`config.mk`:
```
export PLATFORM = asap7
export DESIGN_NAME = axi_read_arbiter
export DESIGN_NICKNAME = d
export VERILOG_FILES = /design/src/rtl/axi_read_arbiter.sv
export SDC_FILE = /design/constraint.sdc
export NUM_CORES = 1
export LEC_CHECK = 0
export BUFFER_PORTS_ARGS = -buffer_cell BUFx2_ASAP7_75t_R
export CAP_MARGIN = 10
export CORE_UTILIZATION = 25
export CORNER = BC
export DETAILED_ROUTE_END_ITERATION = 7
export GPL_TIMING_DRIVEN = 0
export PLACE_DENSITY_LB_ADDON = 0.12
export SLEW_MARGIN = 20
export SYNTH_ARGS = -nofsm -noshare
export SYNTH_HDL_FRONTEND = slang
export SYNTH_SLANG_ARGS = --single-unit
```
`constraint.sdc`:
```
# times in ps, capacitances in fF
create_clock -name clk -period 175 [get_ports clk]
set_input_delay 8.75 -clock clk [delete_from_list [all_inputs] [get_ports clk]]
set_output_delay 8.75 -clock clk [all_outputs]
set_load 3 [all_outputs]
```
`src/rtl/axi_read_arbiter.sv`:
```
// Two-master AXI read-channel arbiter (icache / dcache), one transaction outstanding.
// Define ARB_ROUND_ROBIN_EN to alternate tie priority instead of fixed dcache-first.
module axi_read_arbiter #(
  parameter logic [3:0]  IC_ARID = 4'd0,
  parameter logic [3:0]  DC_ARID = 4'd1,
  parameter int unsigned ADDR_W  = 32,
  parameter int unsigned DATA_W  = 32
) (
  input  logic              clk,
  input  logic              rst,
  input  logic [ADDR_W-1:0] ic_araddr,
  input  logic [7:0]        ic_arlen,
  input  logic [2:0]        ic_arsize,
  input  logic              ic_arvalid,
  output logic              ic_arready,
  output logic [DATA_W-1:0] ic_rdata,
  output logic              ic_rlast,
  output logic              ic_rvalid,
  input  logic              ic_rready,
  input  logic [ADDR_W-1:0] dc_araddr,
  input  logic [7:0]        dc_arlen,
  input  logic [2:0]        dc_arsize,
  input  logic              dc_arvalid,
  output logic              dc_arready,
  output logic [DATA_W-1:0] dc_rdata,
  output logic              dc_rlast,
  output logic              dc_rvalid,
  input  logic              dc_rready,
  output logic [3:0]        m_arid,
  output logic [ADDR_W-1:0] m_araddr,
  output logic [7:0]        m_arlen,
  output logic [2:0]        m_arsize,
  output logic [1:0]        m_arburst,
  output logic              m_arvalid,
  input  logic              m_arready,
  input  logic [DATA_W-1:0] m_rdata,
  input  logic              m_rlast,
  input  logic              m_rvalid,
  output logic              m_rready
);

  typedef enum logic [1:0] {IDLE, AR_SEND, R_WAIT} state_t;

  state_t            r_state, w_state_nxt;
  logic              r_owner;
  logic [ADDR_W-1:0] r_addr;
  logic [7:0]        r_len;
  logic [2:0]        r_size;

  logic w_any_req, w_pick_dc, w_dc_prio, w_grant, w_in_r, w_last_hs;

  assign w_any_req = ic_arvalid | dc_arvalid;
  assign w_pick_dc = dc_arvalid & (~ic_arvalid | w_dc_prio);
  assign w_grant   = (r_state == IDLE) & w_any_req;
  assign w_in_r    = (r_state == R_WAIT);
  assign w_last_hs = m_rvalid & m_rready & m_rlast;

`ifdef ARB_ROUND_ROBIN_EN
  logic r_last_owner;

  always_ff @(posedge clk or posedge rst) begin
    if (rst) begin
      r_last_owner <= 1'b0;
    end else if (w_grant) begin
      r_last_owner <= w_pick_dc;
    end
  end

  // On a tie the master that did not own the previous transaction wins.
  assign w_dc_prio = ~r_last_owner;
`else
  assign w_dc_prio = 1'b1;
`endif

  always_ff @(posedge clk or posedge rst) begin
    if (rst) begin
      r_state <= IDLE;
      r_owner <= 1'b0;
      r_addr  <= '0;
      r_len   <= '0;
      r_size  <= '0;
    end else begin
      r_state <= w_state_nxt;
      if (w_grant) begin
        r_owner <= w_pick_dc;
        r_addr  <= w_pick_dc ? dc_araddr : ic_araddr;
        r_len   <= w_pick_dc ? dc_arlen  : ic_arlen;
        r_size  <= w_pick_dc ? dc_arsize : ic_arsize;
      end
    end
  end

  always_comb begin
    w_state_nxt = r_state;
    unique case (r_state)
      IDLE:    if (w_any_req) w_state_nxt = AR_SEND;
      AR_SEND: if (m_arready) w_state_nxt = R_WAIT;
      R_WAIT:  if (w_last_hs) w_state_nxt = IDLE;
      default: w_state_nxt = IDLE;
    endcase
  end

  always_comb begin
    // Request is consumed on the arbitration cycle; masked while reset is held.
    ic_arready = ~rst & w_grant & ~w_pick_dc;
    dc_arready = ~rst & w_grant & w_pick_dc;

    m_arvalid = (r_state == AR_SEND);
    m_arid    = r_owner ? DC_ARID : IC_ARID;
    m_araddr  = r_addr;
    m_arlen   = r_len;
    m_arsize  = r_size;
    m_arburst = (r_len != 8'd0) ? 2'b01 : 2'b00;

    m_rready  = w_in_r & (r_owner ? dc_rready : ic_rready);

    ic_rvalid = w_in_r & ~r_owner & m_rvalid;
    ic_rlast  = w_in_r & ~r_owner & m_rlast;
    ic_rdata  = (w_in_r & ~r_owner) ? m_rdata : '0;
    dc_rvalid = w_in_r & r_owner & m_rvalid;
    dc_rlast  = w_in_r & r_owner & m_rlast;
    dc_rdata  = (w_in_r & r_owner) ? m_rdata : '0;
  end

endmodule

```
After elaboration in Yosys (flattened, before gate mapping)
Index checks and enable logic that the tools add are counted.
{ "totals": {"ff_bits": 46} }
{ "classes": {"n_eq_ne": 5, "n_mux": 12, "bitwise": 17, "n_reduce_logical": 3} }
{ "ops": {"columns": ["cell", "count"], "rows": [
  ["32-bit two-way mux", 3],
  ["1-bit AND", 13],
  ["8-bit two-way mux", 1],
  ["8-bit nonzero test", 1],
  ["2-bit two-way mux", 3],
  ["2-bit one-hot mux with 3 select lines", 1],
  ["2-bit by 1-bit inequality test with 1-bit output (second input constant)", 2],
  ["1-bit two-way mux", 3],
  ["3-bit two-way mux", 1],
  ["1-bit NOT", 3],
  ["3-bit AND reduction", 1],
  ["2-bit by 1-bit equality test with 1-bit output (second input constant)", 1],
  ["2-bit equality test (second input constant)", 1],
  ["2-bit logical NOT", 1],
  ["2-bit inequality test (second input constant)", 1],
  ["1-bit OR", 1]
]} }

Longest topological paths before layout
Gate-level depths: netlist of run 1.
{ "logic_depth": {"ltp_word": 6, "ltp_mapped": 5, "depth_no_buf": 4} }

Least setup slack after synthesis of run 1
Ideal clock, no wire load.
{ "synth_timing": {"path_kind": "input to output", "start": "input port rst", "end": "output port dc_arready", "t_arrival_ps": 152.0, "required_ps": 166.2, "setup_slack_ps": 14.3, "stages": 2, "n_path_buf": 0, "cell_sequence": "INVx1 AND3x1"} }
{ "synth_via": {"elab_chain_len": 3} }
{ "synth_rtl": {"columns": ["element", "line_no", "source"], "rows": [
  ["from (decl)", "10", "input logic rst,"],
  ["1-bit NOT", "106", "dc_arready = ~rst & w_grant & w_pick_dc;"],
  ["1-bit AND (2 in series)", "106", null],
  ["to (decl)", "24", "output logic dc_arready,"]
]} }
No other way between the ends.

Final worst setup path of run 1
{ "layout_timing": {"start": "register r_owner", "end": "output port dc_rdata[2]"} }
{ "layout_via": {"elab_chain_len": 2} }
{ "layout_rtl": {"columns": ["element", "line_no", "source"], "rows": [
  ["from (decl)", "45", "logic r_owner;"],
  ["from (signal assigned)", "85", "r_owner <= w_pick_dc;"],
  ["1-bit AND", "122", "dc_rdata = (w_in_r & r_owner) ? m_rdata : '0;"],
  ["32-bit two-way mux", "122", null],
  ["to (decl)", "25", "output logic [DATA_W-1:0] dc_rdata,"]
]} }
No other way between the ends.

==> flow_metrics.py, run 1 <==
metrics = {
    "status": {
        "outcome": "complete, but fails checks",
        "violations": "setup timing",
    },
    "layout": {
        "final_cell_count_no_fill": 961,
        "fin_nets": 990,
        "multiInputGateArea_um2": 22.73,
        "post-route-util_pct": 49.78,
        "register_area_um2": 17.44,
        "fill_cells": 932,
        "area_growth_pct": 94.20,
        "antenna_cells": 0,
        "final_layout_size_suffix_gt1_share_pct": 67.21,
    },
    "worst_setup_path": {
        "end_kind": "output pin",
        "cpLargestDelayFamily": "flip-flops",
        "startpoint_type": "flop",
        "arrival_ps": 184,
        "critPathSlowestCell": "DFFASRHQNx1",
        "cp.required_ps": 166,
        "worstSetupPathType": "reg -> out",
        "cp_num_buf_inv": 3,
        "cp_common_cell": "BUFx6f",
        "cp_cell_sequence": "INVx2 > AND3x4 > BUFx6f > AND2x2 > BUFx6f",
        "max_stage_delay_ps": 56,
        "cp_max_fo": 10,
    },
    "sta": {
        "finalHoldViolCount": 0,
        "max_slew_margin_pct": 48.72,
        "setup_viol": 109,
        "rsz0062_at_grt": "yes",
        "min_period_ps": 192.8,
        "setup_tns_ps": -1200,
        "final_max_slew_viol_count": 0,
        "worstMarginPinSlew_ps": 164.1,
        "timing.fmax_mhz": 5187,
        "setup_slack_ps": -17.78,
        "skew_ps": 1.418,
        "fin_crit_sh_pct": 110.2,
    },
    "placement": {
        "globalplace.congestion": 0.5632,
        "place_inst": 773,
        "dp_hpwl_um": 1235,
        "port_buffers": 242,
        "dp_worst_setup_slack_ps": 0.8193,
    },
    "synth": {
        "netlist_instances": 385,
        "ys_seq_elements": 46,
        "synthTopCellsByArea": "DFFASRHQNx1 38%, AND2x2 14%, AOI21x1 11%, OA211x2 11%, INVx1 8.8%",
        "yosys_warnings": 1,
        "synth_cell_types": 22,
        "seq_area_frac_synth_pct": 38.09,
        "syn_area_um2": 45.78,
        "yosys.area.top_type": "DFFASRHQNx1",
        "postSynthAreaPerCell_um2": 0.1189,
        "synth_top_area_share_pct": 38.09,
    },
    "drt": {
        "dr.pass1.iters": 2,
        "vias_per_cell": 5.312,
        "routed-via-count": 5105,
        "antenna_left": 0,
        "post-route-drc-count": 0,
        "wl_um": 1657,
        "drt_iter0_drc": 51,
        "wl_per_cell_um": 1.724,
    },
    "pwr": {
        "leakage_uw": 0.05704,
        "p_per_area_nw_per_um2": 35050,
        "power_switching_uw": 1258,
        "ir_drop_v": 0.005818,
        "seqPwrFrac_pct": 28.6,
        "swShare_pct": 40.37,
        "clkPwrFrac_pct": 6.7,
        "comb_power_share_pct": 64.7,
        "internal_power_uw": 1858,
    },
    "cts": {
        "cts_buffers": 5,
        "cts_root_buffer": "BUFx4",
        "clock_path_buffers": 2,
        "clock-sinks": 46,
        "insertion_delay_ps": 43,
        "cts_tree": "done",
        "htreeDepth": 2,
        "clk_pin_slew_ps": 19,
    },
    "global_route": {
        "grt_overflow": 0,
        "grt_pass1_vias": 5253,
        "grt_max_degree": 48,
        "track_usage_pct": 8.390,
        "grt_pass1_wl_um": 2587,
    },
    "floorplan": {
        "rows": 49,
        "pin_count": 248,
        "die-area_um2": 241.2,
        "die_h_um": 15.53,
        "die_w_um": 15.53,
        "initial_core_util_pct": 25.63,
        "fp.coreArea_um2": 178.6,
    },
    "hold_path": {
        "hold_path_class": "in -> reg",
    },
    "flow_run": {
        "maxCapViolCount": 0,
    },
}
==> cell usage in the layout (no fill, tap or decap), types with 27 or more instances in the layout <==
cell,n
TIEHIx1,46
BUFx6f,78
BUFx2,347
AND2x2,59
NAND2x1,43
AOI21x1,44
INVx1,89
BUFx3,27
DFFASRHQNx1,46
OA211x2,43
==> power by group through the flow <==
stage,Sequential [µW],Clock (µW),Combinational (µW)
after floorplan,891,0,1080
final,891,209,2020
after global placement,914,0,1580
after CTS,894,218,1970
after global routing,906,231,2110
after detailed placement,912,0,1590
==> state kept, by name, indices dropped and copies added, names as in the netlist <==
register  cells
m_arlen       8
r_state       2
m_araddr     32
m_arsize      3
r_owner       1
==> what timing repair did <==
item	4_1_cts	5_1_grt
setup endpoints to repair	106	115
pin swaps	4	2
hold buffers	144	15
gates cloned	4	2
endpoints found under the hold margin	47	10
resized for setup	166	12
setup buffers	16	2
==> per-stage QoR <==
stage	area [µm²]	hold WS (ps)	total power (µW)
finish	88.91	0.3419	3117
detailed placement	68.39	27.50	2497
global route	88.91	-0.2323	3244
floorplan	47.88	12.48	1973
CTS	87.14	0.002207	3082
global placement	68.38	27.16	2491
==> tightest hold or removal path, stage by stage <==
cell and delay (ps):
BUFx2 13, NAND3x1 7, AO22x1 15, BUFx2 13
==> cells by family (layout without fill, tap and decap cells) <==
logic type	count (synthesis)	after routing	synth area share [%]
buffers and inverters	121	550	14.33
other	2	50	0.1911
flip-flops	46	46	38.09
AO/OA/AOI/OAI	93	94	23.50
AND/OR/NAND/NOR	123	123	23.89
==> Yosys cell counts (all sizes together) <==
master      n
AO22        1
INV        92
BUF        29
OR3         1
NAND2      43
OA21        1
TIEHI       1
TIELO       1
NOR2        1
AND3        3
DFFASRHQN  46
AND4        1
AOI21      44
AO21        3
AND2       72
OA211      43
OAI21       1
AND5        1
NAND3       1
==> cell type report <==
cell class / instances / area share, %
timing repair buffer: 422 / 40.52
multi-input combinational: 217 / 25.57
sequential: 46 / 19.61
inverter: 92 / 4.575
buffer: 29 / 3.296
tap: 98 / 3.214
tie: 50 / 2.460
clock buffer: 6 / 0.6560
clock inverter: 1 / 0.09839
==> path summary, 6_finish.rpt <==
check	slack, ps	cells past startpoint	endpoint	start
min in group asynchronous	9	3	m_araddr[2]	rst
max reg2reg	-7	5	m_araddr[31]	r_state[0]
min reg2reg	39	1	m_araddr[11]	m_araddr[11]
max	-18	5	dc_rdata[2]	r_owner
max in group asynchronous	129	3	m_araddr[24]	rst
min	0.3	4	r_state[1]	m_rlast
==> metal layers <==
layer  up-vias  global-route usage [%]  routed length, µm
M1        2085                       -                  -
M2        2550                   16.17                575
M3         326                   17.24                798
M4         144                   3.427                152
M5           0                   4.199                130
M6           0                       0                  0
M7           -                       0                  0
Note: power is estimated with default switching activity, not from simulation.
==> inputs of run 2 (changes only) <==
==> constraint.sdc (replaced) <==
# times in ps, capacitances in fF
create_clock -name clk -period 200 [get_ports clk]
set_input_delay 10 -clock clk [delete_from_list [all_inputs] [get_ports clk]]
set_output_delay 10 -clock clk [all_outputs]
set_load 3 [all_outputs]
==> flow_metrics.py, run 2 (same netlist as run 1, synthesis figures left out) <==
metrics = {
    "drt": {
        "antenna_left": 0,
        "wl_per_cell_um": 1.737,
        "post-route-drc-count": 0,
        "wl_m2_um": 534,
        "dr.pass1.iters": 3,
        "vias_per_cell": 5.398,
        "routed-via-count": 4918,
        "dr_wl_m4_um": 163,
        "wl_um": 1582,
        "drt_iter0_drc": 79,
        "m3_length_um": 747,
    },
    "worst_setup_path": {
        "cp_cell_sequence": "INVx2 > AND3x4 > BUFx6f > AND2x2 > BUFx6f",
        "worstSetupPathType": "reg -> out",
        "cp_common_cell": "BUFx6f",
        "startpoint_type": "flop",
        "cp_max_fo": 5,
        "arrival_ps": 188,
        "critPathSlowestCell": "DFFASRHQNx1",
        "rr_endpoint": "m_araddr[31]",
        "cp.required_ps": 190,
        "end_kind": "output pin",
        "max_stage_delay_ps": 55,
        "r2r-start": "r_state[1]",
        "reg2reg_depth": 7,
        "reg2reg_slack_ps": 10,
    },
    "cts": {
        "cts_tree": "done",
        "cts_buffers": 5,
        "cts_root_buffer": "BUFx4",
        "htreeDepth": 2,
        "clock_path_buffers": 2,
        "clock-sinks": 46,
        "insertion_delay_ps": 43,
        "clk_pin_slew_ps": 20,
    },
    "layout": {
        "antenna_cells": 0,
        "layout_commonest_cell": "BUFx2",
        "most-common-layout-cells": "348 x BUFx2, 89 x INVx1, 53 x AND2x2, 46 x DFFASRHQNx1, 46 x TIEHIx1",
        "design_area_um2": 82.73,
        "final_cell_count_no_fill": 911,
        "largest_reg_flops": 32,
        "post-route-util_pct": 46.32,
        "fin_nets": 940,
        "final_layout_size_suffix_gt1_share_pct": 65.19,
        "area_growth_pct": 80.70,
    },
    "status": {
        "outcome": "complete, but fails checks",
        "violations": "hold timing",
    },
    "sta": {
        "final_max_slew_viol_count": 0,
        "max_slew_margin_pct": 50.43,
        "finalHoldViolCount": 2,
        "timing.fmax_mhz": 5046,
        "fin_crit_sh_pct": 99.09,
        "skew_ps": 1.512,
        "rsz0062_at_grt": "yes",
        "worstMarginPinSlew_ps": 158.6,
        "hold-worst-slack_ps": -0.7725,
        "setup_viol": 0,
        "min_period_ps": 198.2,
        "setup_tns_ps": 0,
    },
    "placement": {
        "dp_hpwl_um": 1235,
        "place_inst": 773,
        "globalplace.congestion": 0.5632,
        "dpl_cell_area_um2": 68.39,
        "port_buffers": 242,
    },
    "floorplan": {
        "rows": 49,
        "fp.coreArea_um2": 178.6,
        "die-area_um2": 241.2,
        "pin_count": 248,
        "initial_core_util_pct": 25.63,
        "die_h_um": 15.53,
        "die_w_um": 15.53,
    },
    "flow_run": {
        "maxCapViolCount": 0,
    },
    "global_route": {
        "grt_pass1_wl_um": 2374,
        "grt_overflow": 0,
        "track_usage_pct": 7.644,
        "grt_max_degree": 48,
        "grt_pass1_vias": 4986,
    },
    "pwr": {
        "ir_drop_v": 0.005415,
        "p_per_area_nw_per_um2": 32290,
        "p_total_uw": 2671,
        "leakage_uw": 0.05069,
    },
    "hold_path": {
        "hold_path_class": "in -> async",
    },
}
-- run 2: worst max-delay path, delay by kind of cell (launching register included) --
kind	cells	cell delay, ps
flops	1	55
simple gates	2	44
buf+inv	3	44
-- run 2: layer usage --
layer | share of wire, % | track usage (%)
M2 | 34 | 14.47
M3 | 47 | 15.23
M4 | 10 | 3.556
M5 | 8.7 | 4.333
M6 | 0 | 0
M7 | 0 | 0
-- run 2: through the flow --
step / worst slack (ps) / hold WS (ps)
after floorplan: 36.77 / 13.73
after global placement: -15.43 / 28.41
after detailed placement: 25.82 / 28.75
after CTS: -1.516 / 0.01178
after global routing: -4.632 / 0.05520
final: 1.829 / -0.7725
-- run 2: report_power, final --
group | switching, µW | leakage [µW] | internal [µW]
clock network | 113 | 0.000489 | 69.9
logic | 828 | 0.0446 | 878
registers | 153 | 0.00559 | 629
-- run 2: what timing repair did --
item | 4_1_cts | 5_1_grt
endpoints found under the setup margin | 61 | 60
gates cloned | 0 | 7
hold buffers | 106 | 10
resized for setup | 14 | 91
setup buffers | 4 | 4
hold endpoints to repair | 46 | 10
pin swaps | 0 | 13
-- run 2: worst max path at each step --
stage | startpoint | to | slack (ps) | cells past startpoint
2_1_floorplan | rst | dc_arready | 37 | 2
3_3_place_gp | rst | dc_arready | -15 | 4
3_5_place_dp | r_state[0] | m_arlen[7] | 26 | 5
4_1_cts | r_owner | dc_rdata[16] | -2 | 5
5_1_grt | r_owner | dc_rdata[3] | -5 | 5
6_report | r_owner | dc_rdata[5] | 2 | 5
-- run 2: layout make-up --
| class | count | area [µm²] |
|---|---|---|
| fillers | 1025 | 95.88 |
| repair buffers | 371 | 29.39 |
| multi-input cells | 218 | 23.18 |
| flip-flops and latches | 46 | 17.44 |
| inverters | 92 | 4.068 |
| plain buffers | 29 | 2.931 |
| well taps | 98 | 2.858 |
| tie cells | 50 | 2.187 |
| clock buffers | 6 | 0.5832 |
| clock inverters | 1 | 0.08748 |
==> inputs of run 3 (changes only) <==
--- a/config.mk
+++ b/config.mk
@@ -12,6 +12,7 @@
 export DETAILED_ROUTE_END_ITERATION = 7
 export GPL_TIMING_DRIVEN = 0
 export PLACE_DENSITY_LB_ADDON = 0.12
+export SETUP_SLACK_MARGIN = 50.0
 export SLEW_MARGIN = 20
 export SYNTH_ARGS = -nofsm -noshare
 export SYNTH_HDL_FRONTEND = slang
==> flow_metrics.py, run 3 (same netlist as run 1, synthesis figures left out) <==
metrics = {
    "cts": {
        "cts_tree": "done",
        "clk_pin_slew_ps": 23,
        "insertion_delay_ps": 46,
        "clock-sinks": 46,
        "cts_buffers": 5,
        "clock_path_buffers": 2,
        "htreeDepth": 2,
        "cts_root_buffer": "BUFx4",
    },
    "pwr": {
        "p_per_area_nw_per_um2": 31960,
        "ir_drop_v": 0.006040,
        "leakage_uw": 0.06038,
        "internal_power_uw": 1762,
        "swShare_pct": 39.19,
        "comb_power_share_pct": 65.9,
        "seqPwrFrac_pct": 26.7,
        "power_switching_uw": 1136,
        "p_total_uw": 2898,
        "clkPwrFrac_pct": 7.4,
    },
    "global_route": {
        "grt_pass1_wl_um": 2553,
        "track_usage_pct": 8.227,
        "grt_overflow": 0,
        "grt_pass1_vias": 5211,
        "grt_max_degree": 48,
    },
    "sta": {
        "timing.fmax_mhz": 5111,
        "setup_tns_ps": 0,
        "final_max_slew_viol_count": 0,
        "min_period_ps": 195.7,
        "setup_viol": 0,
        "skew_ps": 4.040,
        "max_slew_margin_pct": 61.90,
        "finalHoldViolCount": 0,
        "rsz0062_at_grt": "yes",
        "fin_crit_sh_pct": 97.84,
        "worstMarginPinSlew_ps": 121.9,
    },
    "worst_setup_path": {
        "reg2reg_slack_ps": 17,
        "cp.required_ps": 190,
        "worstSetupPathType": "reg -> out",
        "cp_max_fo": 8,
        "arrival_ps": 186,
        "startpoint_type": "flop",
        "end_kind": "output pin",
    },
    "drt": {
        "routed-via-count": 5100,
        "post-route-drc-count": 0,
        "antenna_left": 0,
        "wl_per_cell_um": 1.770,
        "wl_um": 1680,
        "vias_per_cell": 5.374,
        "dr.pass1.iters": 4,
        "drt_iter0_drc": 73,
    },
    "floorplan": {
        "die_h_um": 15.53,
        "rows": 49,
        "die_w_um": 15.53,
        "initial_core_util_pct": 25.63,
        "fp.coreArea_um2": 178.6,
        "pin_count": 248,
        "die-area_um2": 241.2,
    },
    "layout": {
        "most-common-layout-cells": "315 x BUFx2, 94 x BUFx6f, 89 x INVx1, 46 x DFFASRHQNx1, 46 x TIEHIx1",
        "layout_commonest_cell": "BUFx2",
        "final_layout_size_suffix_gt1_share_pct": 66.86,
        "design_area_um2": 90.66,
        "final_cell_count_no_fill": 949,
        "area_growth_pct": 98.03,
        "antenna_cells": 0,
        "largest_reg_flops": 32,
        "fin_nets": 977,
    },
    "placement": {
        "dpl_cell_area_um2": 68.39,
        "globalplace.congestion": 0.5616,
        "place_inst": 773,
        "port_buffers": 242,
        "dp_hpwl_um": 1227,
    },
    "flow_run": {
        "maxCapViolCount": 0,
    },
    "hold_path": {
        "hold_path_class": "in -> reg",
    },
    "status": {
        "outcome": "finished clean",
    },
}
-- run 3: critical path: stages (launching register included) --
cell	delay (ps)
DFFASRHQNx1	55
AND3x4	37
BUFx6f	17
AND2x2	15
BUFx6f	13
-- run 3: final timing paths --
kind,from,endpoint,cells after the start
max reg2reg,r_state[1],m_arlen[7],7
max,r_owner,ic_rdata[19],4
min reg2reg,m_araddr[14],m_araddr[14],1
min,m_rlast,r_state[1],4
min in group asynchronous,rst,m_araddr[31],3
max in group asynchronous,rst,m_araddr[9],4
-- run 3: cell type report --
cell class	count	area [µm²]
plain buffers	29	3.120
clock buffers	7	0.7582
clock inverters	1	0.1021
fillers	956	87.95
inverters	92	4.068
multi-input cells	217	23.85
flip-flops and latches	46	17.44
well taps	98	2.858
tie cells	50	2.187
repair buffers	409	36.28
-- run 3: layer usage --
| layer | part of all wire [%] | global-route usage, % | routed length [µm] | vias up |
|---|---|---|---|---|
| M3 | 49 | 16.73 | 830 | 319 |
| M5 | 7.7 | 3.829 | 129 | 0 |
| M6 | 0 | 0 | 0 | 0 |
| M2 | 34 | 16.32 | 573 | 2573 |
| M1 | - | - | - | 2060 |
| M7 | 0 | 0 | 0 | - |
| M4 | 8.7 | 3.379 | 146 | 148 |
-- run 3: power by group through the flow --
stage | registers, µW | logic [µW] | clock network, µW
global route | 788 | 1990 | 229
detailed placement | 798 | 1380 | 0
CTS | 776 | 1730 | 222
floorplan | 779 | 946 | 0
global placement | 798 | 1380 | 0
finish | 773 | 1910 | 214
-- run 3: metrics by stage --
step           utilization (%)  hold WS [ps]  setup slack, ps
2_1_floorplan                -         13.73            39.35
3_3_place_gp             38.29         28.38            28.25
3_5_place_dp             38.29         28.15            27.82
4_1_cts                  47.00       0.02380            2.513
5_1_grt                  50.76        0.1719           -3.350
6_report                 50.76        0.1076            4.327
-- run 3: timing repair --
action                                  CTS  global route
gates resized for setup                  92           141
setup buffers                            22             3
hold buffers                            122            12
endpoints found under the setup margin  118           119
gates cloned                              7             2
hold endpoints to repair                 46            16
pin swaps                                 2             4
